==> config.mk <==
export PLATFORM = asap7
export DESIGN_NAME = spi_reg_sequencer
export DESIGN_NICKNAME = d
export VERILOG_FILES = /design/src/rtl/spi_cfg_pkg.sv /design/src/rtl/spi_frame_shifter.sv /design/src/rtl/spi_reg_sequencer.sv
export SDC_FILE = /design/constraint.sdc
export NUM_CORES = 1
export LEC_CHECK = 0
export ABC_AREA = 1
export BUFFER_PORTS_ARGS = -buffer_cell BUFx2_ASAP7_75t_R
export CORE_MARGIN = 1.5
export CORE_UTILIZATION = 40
export CORNER = BC
export DETAILED_ROUTE_END_ITERATION = 7
export GPL_ROUTABILITY_DRIVEN = 0
export PLACE_DENSITY = 0.63
export SYNTH_ARGS = -nofsm -noshare
export SYNTH_HDL_FRONTEND = slang
export SYNTH_SLANG_ARGS = --single-unit
==> constraint.sdc <==
# times in ps, capacitances in fF
create_clock -name clk -period 670 [get_ports clk]
set_input_delay 33.5 -clock clk [delete_from_list [all_inputs] [get_ports clk]]
set_output_delay 33.5 -clock clk [all_outputs]
set_load 2 [all_outputs]
==> src/rtl/spi_cfg_pkg.sv <==
// spi_cfg_pkg: shared state encoding and constants for the SPI register sequencer
package spi_cfg_pkg;
  typedef enum logic [2:0] {
    S_IDLE, S_LOAD, S_SHIFT, S_GAP, S_RD_CMD, S_RD_SHIFT, S_RD_GAP, S_DONE
  } state_e;
  localparam logic [3:0] RD_CMD_DEF = 4'hE;
  function automatic int frame_len(input int dw, input int div);
    return dw * 2 * div;
  endfunction
endpackage

==> src/rtl/spi_frame_shifter.sv <==
// spi_frame_shifter: one full-duplex DATA_W-bit SPI frame with start/done handshake
module spi_frame_shifter
  import spi_cfg_pkg::*;
#(
  parameter int DATA_W    = 32,
  parameter int CLK_DIV   = 4,
  parameter int LSB_FIRST = 1
) (
  input  logic              clk,
  input  logic              rst,
  input  logic              i_start,
  input  logic [DATA_W-1:0] i_data,
  input  logic              i_miso,
  output logic              o_busy,
  output logic              o_done,
  output logic              o_sclk,
  output logic              o_mosi,
  output logic              o_le,
  output logic [DATA_W-1:0] o_rdata
);
  localparam int DIVW = $clog2(2 * CLK_DIV);
  localparam int BW   = $clog2(DATA_W + 1);
  logic              r_act;
  logic [DIVW-1:0]   r_div;
  logic [BW-1:0]     r_bit;
  logic [DATA_W-1:0] r_tx, r_rx;
  logic              w_eob, w_smp, w_last;
  assign w_eob   = r_div == DIVW'(2 * CLK_DIV - 1);
  assign w_smp   = r_div == DIVW'(CLK_DIV - 1);
  assign w_last  = r_bit == BW'(DATA_W - 1);
  assign o_busy  = r_act;
  assign o_done  = r_act && w_eob && w_last;
  assign o_sclk  = r_act && (r_div >= DIVW'(CLK_DIV));
  assign o_mosi  = r_act && (LSB_FIRST != 0 ? r_tx[0] : r_tx[DATA_W-1]);
  assign o_le    = !r_act;
  assign o_rdata = r_rx;
  // miso is captured on the clock edge that raises spi_clk
  always_ff @(posedge clk) begin
    if (rst) begin
      r_act <= 1'b0;
      r_div <= '0;
      r_bit <= '0;
      r_tx  <= '0;
      r_rx  <= '0;
    end else if (!r_act) begin
      if (i_start) begin
        r_act <= 1'b1;
        r_div <= '0;
        r_bit <= '0;
        r_tx  <= i_data;
      end
    end else begin
      r_div <= w_eob ? '0 : r_div + DIVW'(1);
      if (w_smp)
        r_rx <= LSB_FIRST != 0 ? {i_miso, r_rx[DATA_W-1:1]} : {r_rx[DATA_W-2:0], i_miso};
      if (w_eob) begin
        r_tx  <= LSB_FIRST != 0 ? r_tx >> 1 : r_tx << 1;
        r_bit <= r_bit + BW'(1);
        r_act <= !w_last;
      end
    end
  end
endmodule

==> src/rtl/spi_reg_sequencer.sv <==
// spi_reg_sequencer: streams a register table over SPI with optional readback verify
module spi_reg_sequencer
  import spi_cfg_pkg::*;
#(
  parameter int              DATA_W     = 32,
  parameter int              NUM_REGS   = 16,
  parameter int              CLK_DIV    = 4,
  parameter int              GAP_CYCLES = 600,
  parameter int              LSB_FIRST  = 1,
  parameter logic [3:0]      RD_CMD     = RD_CMD_DEF,
  parameter logic [DATA_W-1:0] CMP_MASK = {DATA_W{1'b1}} << 4,
  localparam int             AW         = $clog2(NUM_REGS)
) (
  input  logic              clk,
  input  logic              rst,
  input  logic              start,
  input  logic [AW:0]       num_words,
  input  logic              verify_en,
  input  logic              tbl_we,
  input  logic [AW-1:0]     tbl_addr,
  input  logic [DATA_W-1:0] tbl_wdata,
  output logic              busy,
  output logic              done,
  output logic              spi_clk,
  output logic              spi_mosi,
  output logic              spi_le,
  input  logic              spi_miso,
  output logic              spi_syn,
  output logic              spi_powerdn,
  output logic              rd_valid,
  output logic [AW-1:0]     rd_index,
  output logic [DATA_W-1:0] rd_data,
  output logic              err,
  output logic [7:0]        err_cnt
);
  localparam int CW = $clog2(GAP_CYCLES);
  state_e            r_state;
  logic [AW:0]       r_n;
  logic [AW-1:0]     r_idx;
  logic [CW-1:0]     r_cnt;
  logic              r_ver, r_cap;
  logic [DATA_W-1:0] r_tbl [NUM_REGS];
  logic              w_go, w_sh_busy, w_sh_done, w_gap_end, w_last, w_mis;
  logic [DATA_W-1:0] w_tx, w_rdata, w_cmd;
  assign w_cmd       = DATA_W'({4'(r_idx), RD_CMD});
  assign w_go        = r_state == S_LOAD || ((r_state == S_RD_CMD || r_state == S_RD_SHIFT) && !w_sh_busy);
  assign w_tx        = r_state == S_LOAD ? r_tbl[r_idx] : r_state == S_RD_CMD ? w_cmd : '0;
  assign w_gap_end   = r_cnt == CW'(GAP_CYCLES - 2);
  assign w_last      = {1'b0, r_idx} == r_n - (AW+1)'(1);
  assign w_mis       = |((w_rdata ^ r_tbl[r_idx]) & CMP_MASK);
  assign busy        = r_state != S_IDLE && r_state != S_DONE;
  assign done        = r_state == S_DONE;
  assign spi_syn     = 1'b1;
  assign spi_powerdn = 1'b1;
  spi_frame_shifter #(.DATA_W(DATA_W), .CLK_DIV(CLK_DIV), .LSB_FIRST(LSB_FIRST)) u_shift (
    .clk(clk), .rst(rst), .i_start(w_go), .i_data(w_tx), .i_miso(spi_miso),
    .o_busy(w_sh_busy), .o_done(w_sh_done), .o_sclk(spi_clk), .o_mosi(spi_mosi),
    .o_le(spi_le), .o_rdata(w_rdata)
  );
  always_ff @(posedge clk)
    if (tbl_we && !busy) r_tbl[tbl_addr] <= tbl_wdata;
  // gap states last GAP_CYCLES-1 cycles; the launch cycle that follows completes the gap
  always_ff @(posedge clk) begin
    if (rst) begin
      r_state  <= S_IDLE;
      r_n      <= '0;
      r_idx    <= '0;
      r_cnt    <= '0;
      r_ver    <= 1'b0;
      r_cap    <= 1'b0;
      rd_valid <= 1'b0;
      rd_index <= '0;
      rd_data  <= '0;
      err      <= 1'b0;
      err_cnt  <= '0;
    end else begin
      rd_valid <= 1'b0;
      case (r_state)
        S_IDLE: if (start) begin
          r_n     <= num_words > (AW+1)'(NUM_REGS) ? (AW+1)'(NUM_REGS) : num_words;
          r_ver   <= verify_en;
          r_idx   <= '0;
          err     <= 1'b0;
          err_cnt <= '0;
          r_state <= num_words == '0 ? S_DONE : S_LOAD;
        end
        S_LOAD: r_state <= S_SHIFT;
        S_SHIFT: if (w_sh_done) begin
          r_cnt   <= '0;
          r_state <= S_GAP;
        end
        S_GAP: if (w_gap_end) begin
          r_idx   <= w_last ? '0 : r_idx + AW'(1);
          r_state <= !w_last ? S_LOAD : r_ver ? S_RD_CMD : S_DONE;
        end else r_cnt <= r_cnt + CW'(1);
        S_RD_CMD: if (w_sh_done) begin
          r_cnt   <= '0;
          r_cap   <= 1'b0;
          r_state <= S_RD_GAP;
        end
        S_RD_SHIFT: if (w_sh_done) begin
          r_cnt    <= '0;
          r_cap    <= 1'b1;
          r_state  <= S_RD_GAP;
          rd_valid <= 1'b1;
          rd_index <= r_idx;
          rd_data  <= w_rdata;
          err      <= err | w_mis;
          err_cnt  <= w_mis && !(&err_cnt) ? err_cnt + 8'd1 : err_cnt;
        end
        S_RD_GAP: if (w_gap_end) begin
          r_idx   <= r_cap && !w_last ? r_idx + AW'(1) : r_idx;
          r_state <= !r_cap ? S_RD_SHIFT : w_last ? S_DONE : S_RD_CMD;
        end else r_cnt <= r_cnt + CW'(1);
        S_DONE: r_state <= S_IDLE;
      endcase
    end
  end
endmodule

==> reports/results.ini, run 1 <==
[cells_and_area]
most-common-layout-cells = DFFHQNx1, NAND2x1, OA21x2
final_nets = 4186
fillCellCount = 6193
drive_gt1_frac = 0.260
layout_commonest_cell = DFFHQNx1
finalInstanceArea_um2 = 529
area_delta_synth_final_pct = 3.35
n_antenna_cell = 0
multi_input_area_um2 = 270
seq_area_um2 = 193
fin_util = 0.415

[setup_path]
path_cells = INVx5 -> BUFx6f -> BUFx6f -> AOI21x1 -> OAI21x1 -> AOI21x1 -> NAND2x1 -> NAND2x1 -> XOR2x2 -> NOR2x1 -> NAND2x1 -> NOR2x1 -> NAND2x1 -> OAI21x1 -> NAND3x1 -> AOI21x1
startpoint_type = flop
crit_path_max_fanout = 84
critical_path.endpoint_type = flop
cp_slowest_cell = DFFHQNx3
arrival_ps = 670
crit_top_cell = NAND2x1
required_ps = 740
rr_worst_depth = 16
cp_slowest_stage_delay_ps = 99
critical_path_class = flop to flop

[synthesis]
seq_area_frac_synth = 0.376
yosysUniqueCellTypes = 41
synth_top_area_cell = DFFHQNx1
yosys_warnings = 1
syn_avg_cell_area_um2 = 0.123
syn_inst = 4163
synth_flop_cell = DFFHQNx1
syn_area_um2 = 512
ys_ff_latch = 660
synthDominantCellAreaShare = 0.376
async_flop_share = 0
synth_top_cells_by_area = DFFHQNx1, OA21x2, NAND2x1

[timing]
timing.final.crit_share = 0.895
hold_viol_final = 0
drv_slew = 29
max_slew_margin = -0.0900
timing.fmax_mhz = 1670
fin_crit_ps = 600
fin_setup_tns_ps = 0
fin_skew_ps = 10.8
grt_setup_unrepaired = no
hold_ws_ps = 5.14
tightest_slew_ps = 349
setup_viol = 0

[global_routing]
grt_busiest_layer = M2
grt_pass1_vias = 30461
m3_usage = 0.187
use_m2 = 0.244
grt_pass1_wl_um = 18100
grt_max_degree = 90
gr-usage-m4 = 0.0161
grt_usage = 0.0945
grt_remaining_overflow = 0

[floorplan]
fp-row-count = 132
die_x_um = 38.8
core_area_um2 = 1270
die_area_um2 = 1500
io_pins = 100
start_util = 0.402
die_h_um = 38.8

[pwr]
p_per_area_nw_per_um2 = 13500
total_leakage_power_nw = 341
power_mw = 7.15
ir_worst_vdd_mv = 3.35

[run_status]
status = complete, but fails checks
violations = slew limit

[clocking]
cts_buffers = 36
root_buffer = BUFx8
cts.clk_slew.worst_paths_ps = 24
cts_resized = 0
cts_sinks = 660
cts_setup_buffers = 0
insertion_delay_ps = 76
cts_tree = done
cts_buffer_depth = 3
h-tree-depth = 2
cts_hold_buf = 112

[routing]
initialDrtViolationCount = 525
avgViaCountPerCell = 7.81
vias = 35114
post-route-drc-count = 0
firstDrtPassIters = 4
finalWirelength_um = 12200
avgRoutedWirePerCell_um = 2.71
ant_nets = 0

[placement]
io_buffers = 97
dp_hpwl_um = 7330
place_area_um2 = 505

[min_path]
min_path_type = input pin to flop
hold_path_depth = 3

[flow_run]
maxCapViolCount = 0

==> cells in the mapped netlist (5+ instances only) <==
cell,n
DFFHQNx1,660
BUFx6f,30
NAND2x1,646
NOR2x2,8
OAI21x1,206
NOR2x1,209
AO21x1,329
AOI21x1,288
AO32x1,26
BUFx3,43
XOR2x1,5
OA21x2,570
BUFx2,219
AO22x1,6
BUFx5,6
OA211x2,16
NAND2x2,8
XOR2x2,31
AND3x1,202
INVx1,465
BUFx12f,13
AND2x2,97
BUFx4f,12
NAND3x1,32
==> final timing paths <==
check                                                     start                              end  slack [ps]
worst min-delay path                              tbl_wdata[30]          r_tbl[10][30]$_DFFE_PP_           5
worst max register to register                             flop          err_cnt[7]$_SDFFE_PP0P_          70
worst max-delay path                                       flop          err_cnt[7]$_SDFFE_PP0P_          70
worst min register to register  u_shift.o_rdata[0]$_SDFFE_PP0P_  u_shift.o_rdata[0]$_SDFFE_PP0P_          36
==> sequential cells by signal (all words and copies together), names as in the netlist, named ones only <==
name             count
r_tbl              512
rd_data             32
u_shift.o_rdata     32
u_shift.r_tx        32
r_cnt               10
err_cnt              8
u_shift.r_bit        6
r_n                  5
r_idx                4
rd_index             4
r_state              3
u_shift.r_div        3
err                  1
r_cap                1
r_ver                1
rd_valid             1
u_shift.o_busy       1
==> worst max-delay path, delay by kind of cell (launching register included) <==
kind / cells / cell delay [ps]
DFF: 1 / 99
and+or+nand+nor: 7 / 96
xor gates and xnor gates: 1 / 30
buffers and inverters: 3 / 150
AOI/OAI and AO/OA: 5 / 84
==> per-layer routing <==
layer / routed length, µm / part of all wire / vias up
M6: 0 / 0 / 0
M5: 182 / 0.015 / 0
M2: 5350 / 0.44 / 19879
M1: - / - / 13470
M7: 0 / 0 / -
M3: 5750 / 0.47 / 1643
M4: 920 / 0.075 / 122
==> cells by family (layout without fill, tap and decap cells) <==
group | Yosys count | count (layout) | synth area share
other | 1 | 2 | 0.0000855
XOR/XNOR | 38 | 38 | 0.0121
buffers and inverters | 794 | 795 | 0.0986
AND/OR/NAND/NOR | 1214 | 1214 | 0.215
flip-flops | 660 | 660 | 0.376
AO/OA/AOI/OAI | 1456 | 1456 | 0.298
==> power breakdown <==
part / internal (mW) / leakage [nW] / switching (mW) / total, mW
Clock: 0.624 / 15.2 / 0.554 / 1.18
Sequential: 2.67 / 99.1 / 0.445 / 3.12
Combinational: 1.45 / 226 / 1.40 / 2.86
==> through the flow <==
stage,setup slack [ps],std cells
after global placement,156,4320
final,70.5,4496
after CTS,153,4496
after detailed placement,148,4320
after floorplan,393,4164
after global routing,116,4496
==> final cells by class <==
class / count / area share
multi-input cells: 2708 / 0.510
flip-flops and latches: 660 / 0.364
well taps: 331 / 0.0182
inverters: 469 / 0.0391
tie cells: 2 / 0.000165
clock inverters: 9 / 0.00196
repair buffers: 262 / 0.0389
clock buffers: 55 / 0.0279
No activity file was read; power rests on OpenSTA's default activity.
==> run 2, diff against run 1 <==
Settings changed: CORE_ASPECT_RATIO from default to 1.5.
==> run 2 against run 1 <==
The flow now finishes without violations. Combinational power about the same. Highest routed layer unchanged. Core utilization increased by 0.70 points. Sequential share of layout area decreased by 0.42 points. Critical endpoint is now err_cnt[5]$_SDFFE_PP0P_.
==> reports/results.ini, run 2 (synthesis results as in run 1) <==
[clocking]
root_buffer = BUFx16f
cts_buffer_depth = 3
h-tree-depth = 1
insertion_delay_ps = 78
cts.clk_slew.worst_paths_ps = 20
cts_buffers = 31
cts_tree = done
cts_sinks = 660
cts_hold_buf = 126
cts_setup_buffers = 0
cts_resized = 0

[global_routing]
grt_pass1_vias = 31076
grt_remaining_overflow = 0
grt_usage = 0.0964
grt_pass1_wl_um = 18500
grt_max_degree = 88

[cells_and_area]
fin_cells = 4576
most-common-layout-cells = DFFHQNx1, NAND2x1, OA21x2
fin_util = 0.422
multi_input_area_um2 = 270
final_nets = 4195
drive_gt1_frac = 0.262
finalInstanceArea_um2 = 535
layout_commonest_cell = DFFHQNx1
area_delta_synth_final_pct = 4.57
n_antenna_cell = 0
top_register = r_tbl
fillCellCount = 6335
largest_register_ffs = 512
seq_area_um2 = 193

[routing]
ant_nets = 0
avgViaCountPerCell = 7.73
initialDrtViolationCount = 599
post-route-drc-count = 0
avgRoutedWirePerCell_um = 2.73
vias = 35394
finalWirelength_um = 12500
firstDrtPassIters = 5

[floorplan]
core_area_um2 = 1270
start_util = 0.404
die_x_um = 32.2
die_area_um2 = 1510
fp-row-count = 161
io_pins = 100
die_h_um = 46.8

[placement]
dp.cells = 4391
io_buffers = 97
dp_hpwl_um = 7460
dp_slack_ps = 201
place_area_um2 = 507

[timing]
tightest_slew_ps = 308
fin_ws_ps = 186
fin_setup_tns_ps = 0
hold_viol_final = 0
fin_crit_ps = 484
hold_ws_ps = 8.28
timing.final.crit_share = 0.722
setup_viol = 0
fin_skew_ps = 11.3
drv_slew = 0
grt_setup_unrepaired = no
max_slew_margin = 0.0368
timing.fmax_mhz = 2070

[setup_path]
startpoint_type = flop
rr_worst_depth = 14
crit_path_max_fanout = 77
arrival_ps = 541
required_ps = 728
critical_path_class = flop to flop
critical_path.endpoint_type = flop

[pwr]
power_mw = 7.30
ir_worst_vdd_mv = 4.39
p_per_area_nw_per_um2 = 13600
total_leakage_power_nw = 345

[min_path]
hold_path_depth = 4
min_path_type = input pin to flop

[run_status]
status = finished clean

[flow_run]
maxCapViolCount = 0

[run 2: cell types whose count changed in the layout (fill, tap and decap cells not counted), sizes merged]
| cell | change |
|---|---|
| BUF | +5 |
| CKINVDC | +1 |
| INV | +2 |
[run 2: cell type report]
| class | instances | share of cell area |
|---|---|---|
| clock buffer | 46 | 0.0312 |
| tap | 403 | 0.0220 |
| tie | 2 | 0.000163 |
| clock inverter | 12 | 0.00300 |
| sequential | 660 | 0.360 |
| timing repair buffer | 276 | 0.0414 |
| inverter | 469 | 0.0387 |
| multi-input combinational | 2708 | 0.504 |
[run 2: where the power goes]
group	internal (mW)	switching (mW)
clock network	0.762	0.556
registers	2.67	0.441
logic	1.46	1.41
[run 2: final timing paths]
check | slack (ps) | end | start
worst max-delay path | 186 | err_cnt[5]$_SDFFE_PP0P_ | flop
worst min-delay path | 8 | r_tbl[9][30]$_DFFE_PP_ | tbl_wdata[30]
worst max register to register | 186 | err_cnt[5]$_SDFFE_PP0P_ | flop
worst min register to register | 36 | u_shift.o_rdata[0]$_SDFFE_PP0P_ | u_shift.o_rdata[0]$_SDFFE_PP0P_
[run 2: layer usage]
metal	routed length [µm]	global-route usage	up-vias
M1	-	-	13483
M2	5110	0.234	20160
M3	6280	0.206	1641
M4	921	0.0121	110
M5	171	0.0119	0
M6	0	0	0
M7	0	0.000219	-
[run 2: critical path, stage by stage (launching register included)]
cell and delay (ps):
DFFHQNx3 91, BUFx6f 43, NAND2x1 46, AOI21x1 15, AOI21x1 14, NAND2x1 14, NAND2x1 17, XOR2x2 24
NAND2x1 9, NOR2x1 10, NAND2x1 14, NOR2x1 16, AOI21x1 34, OAI21x1 14, AOI21x1 9
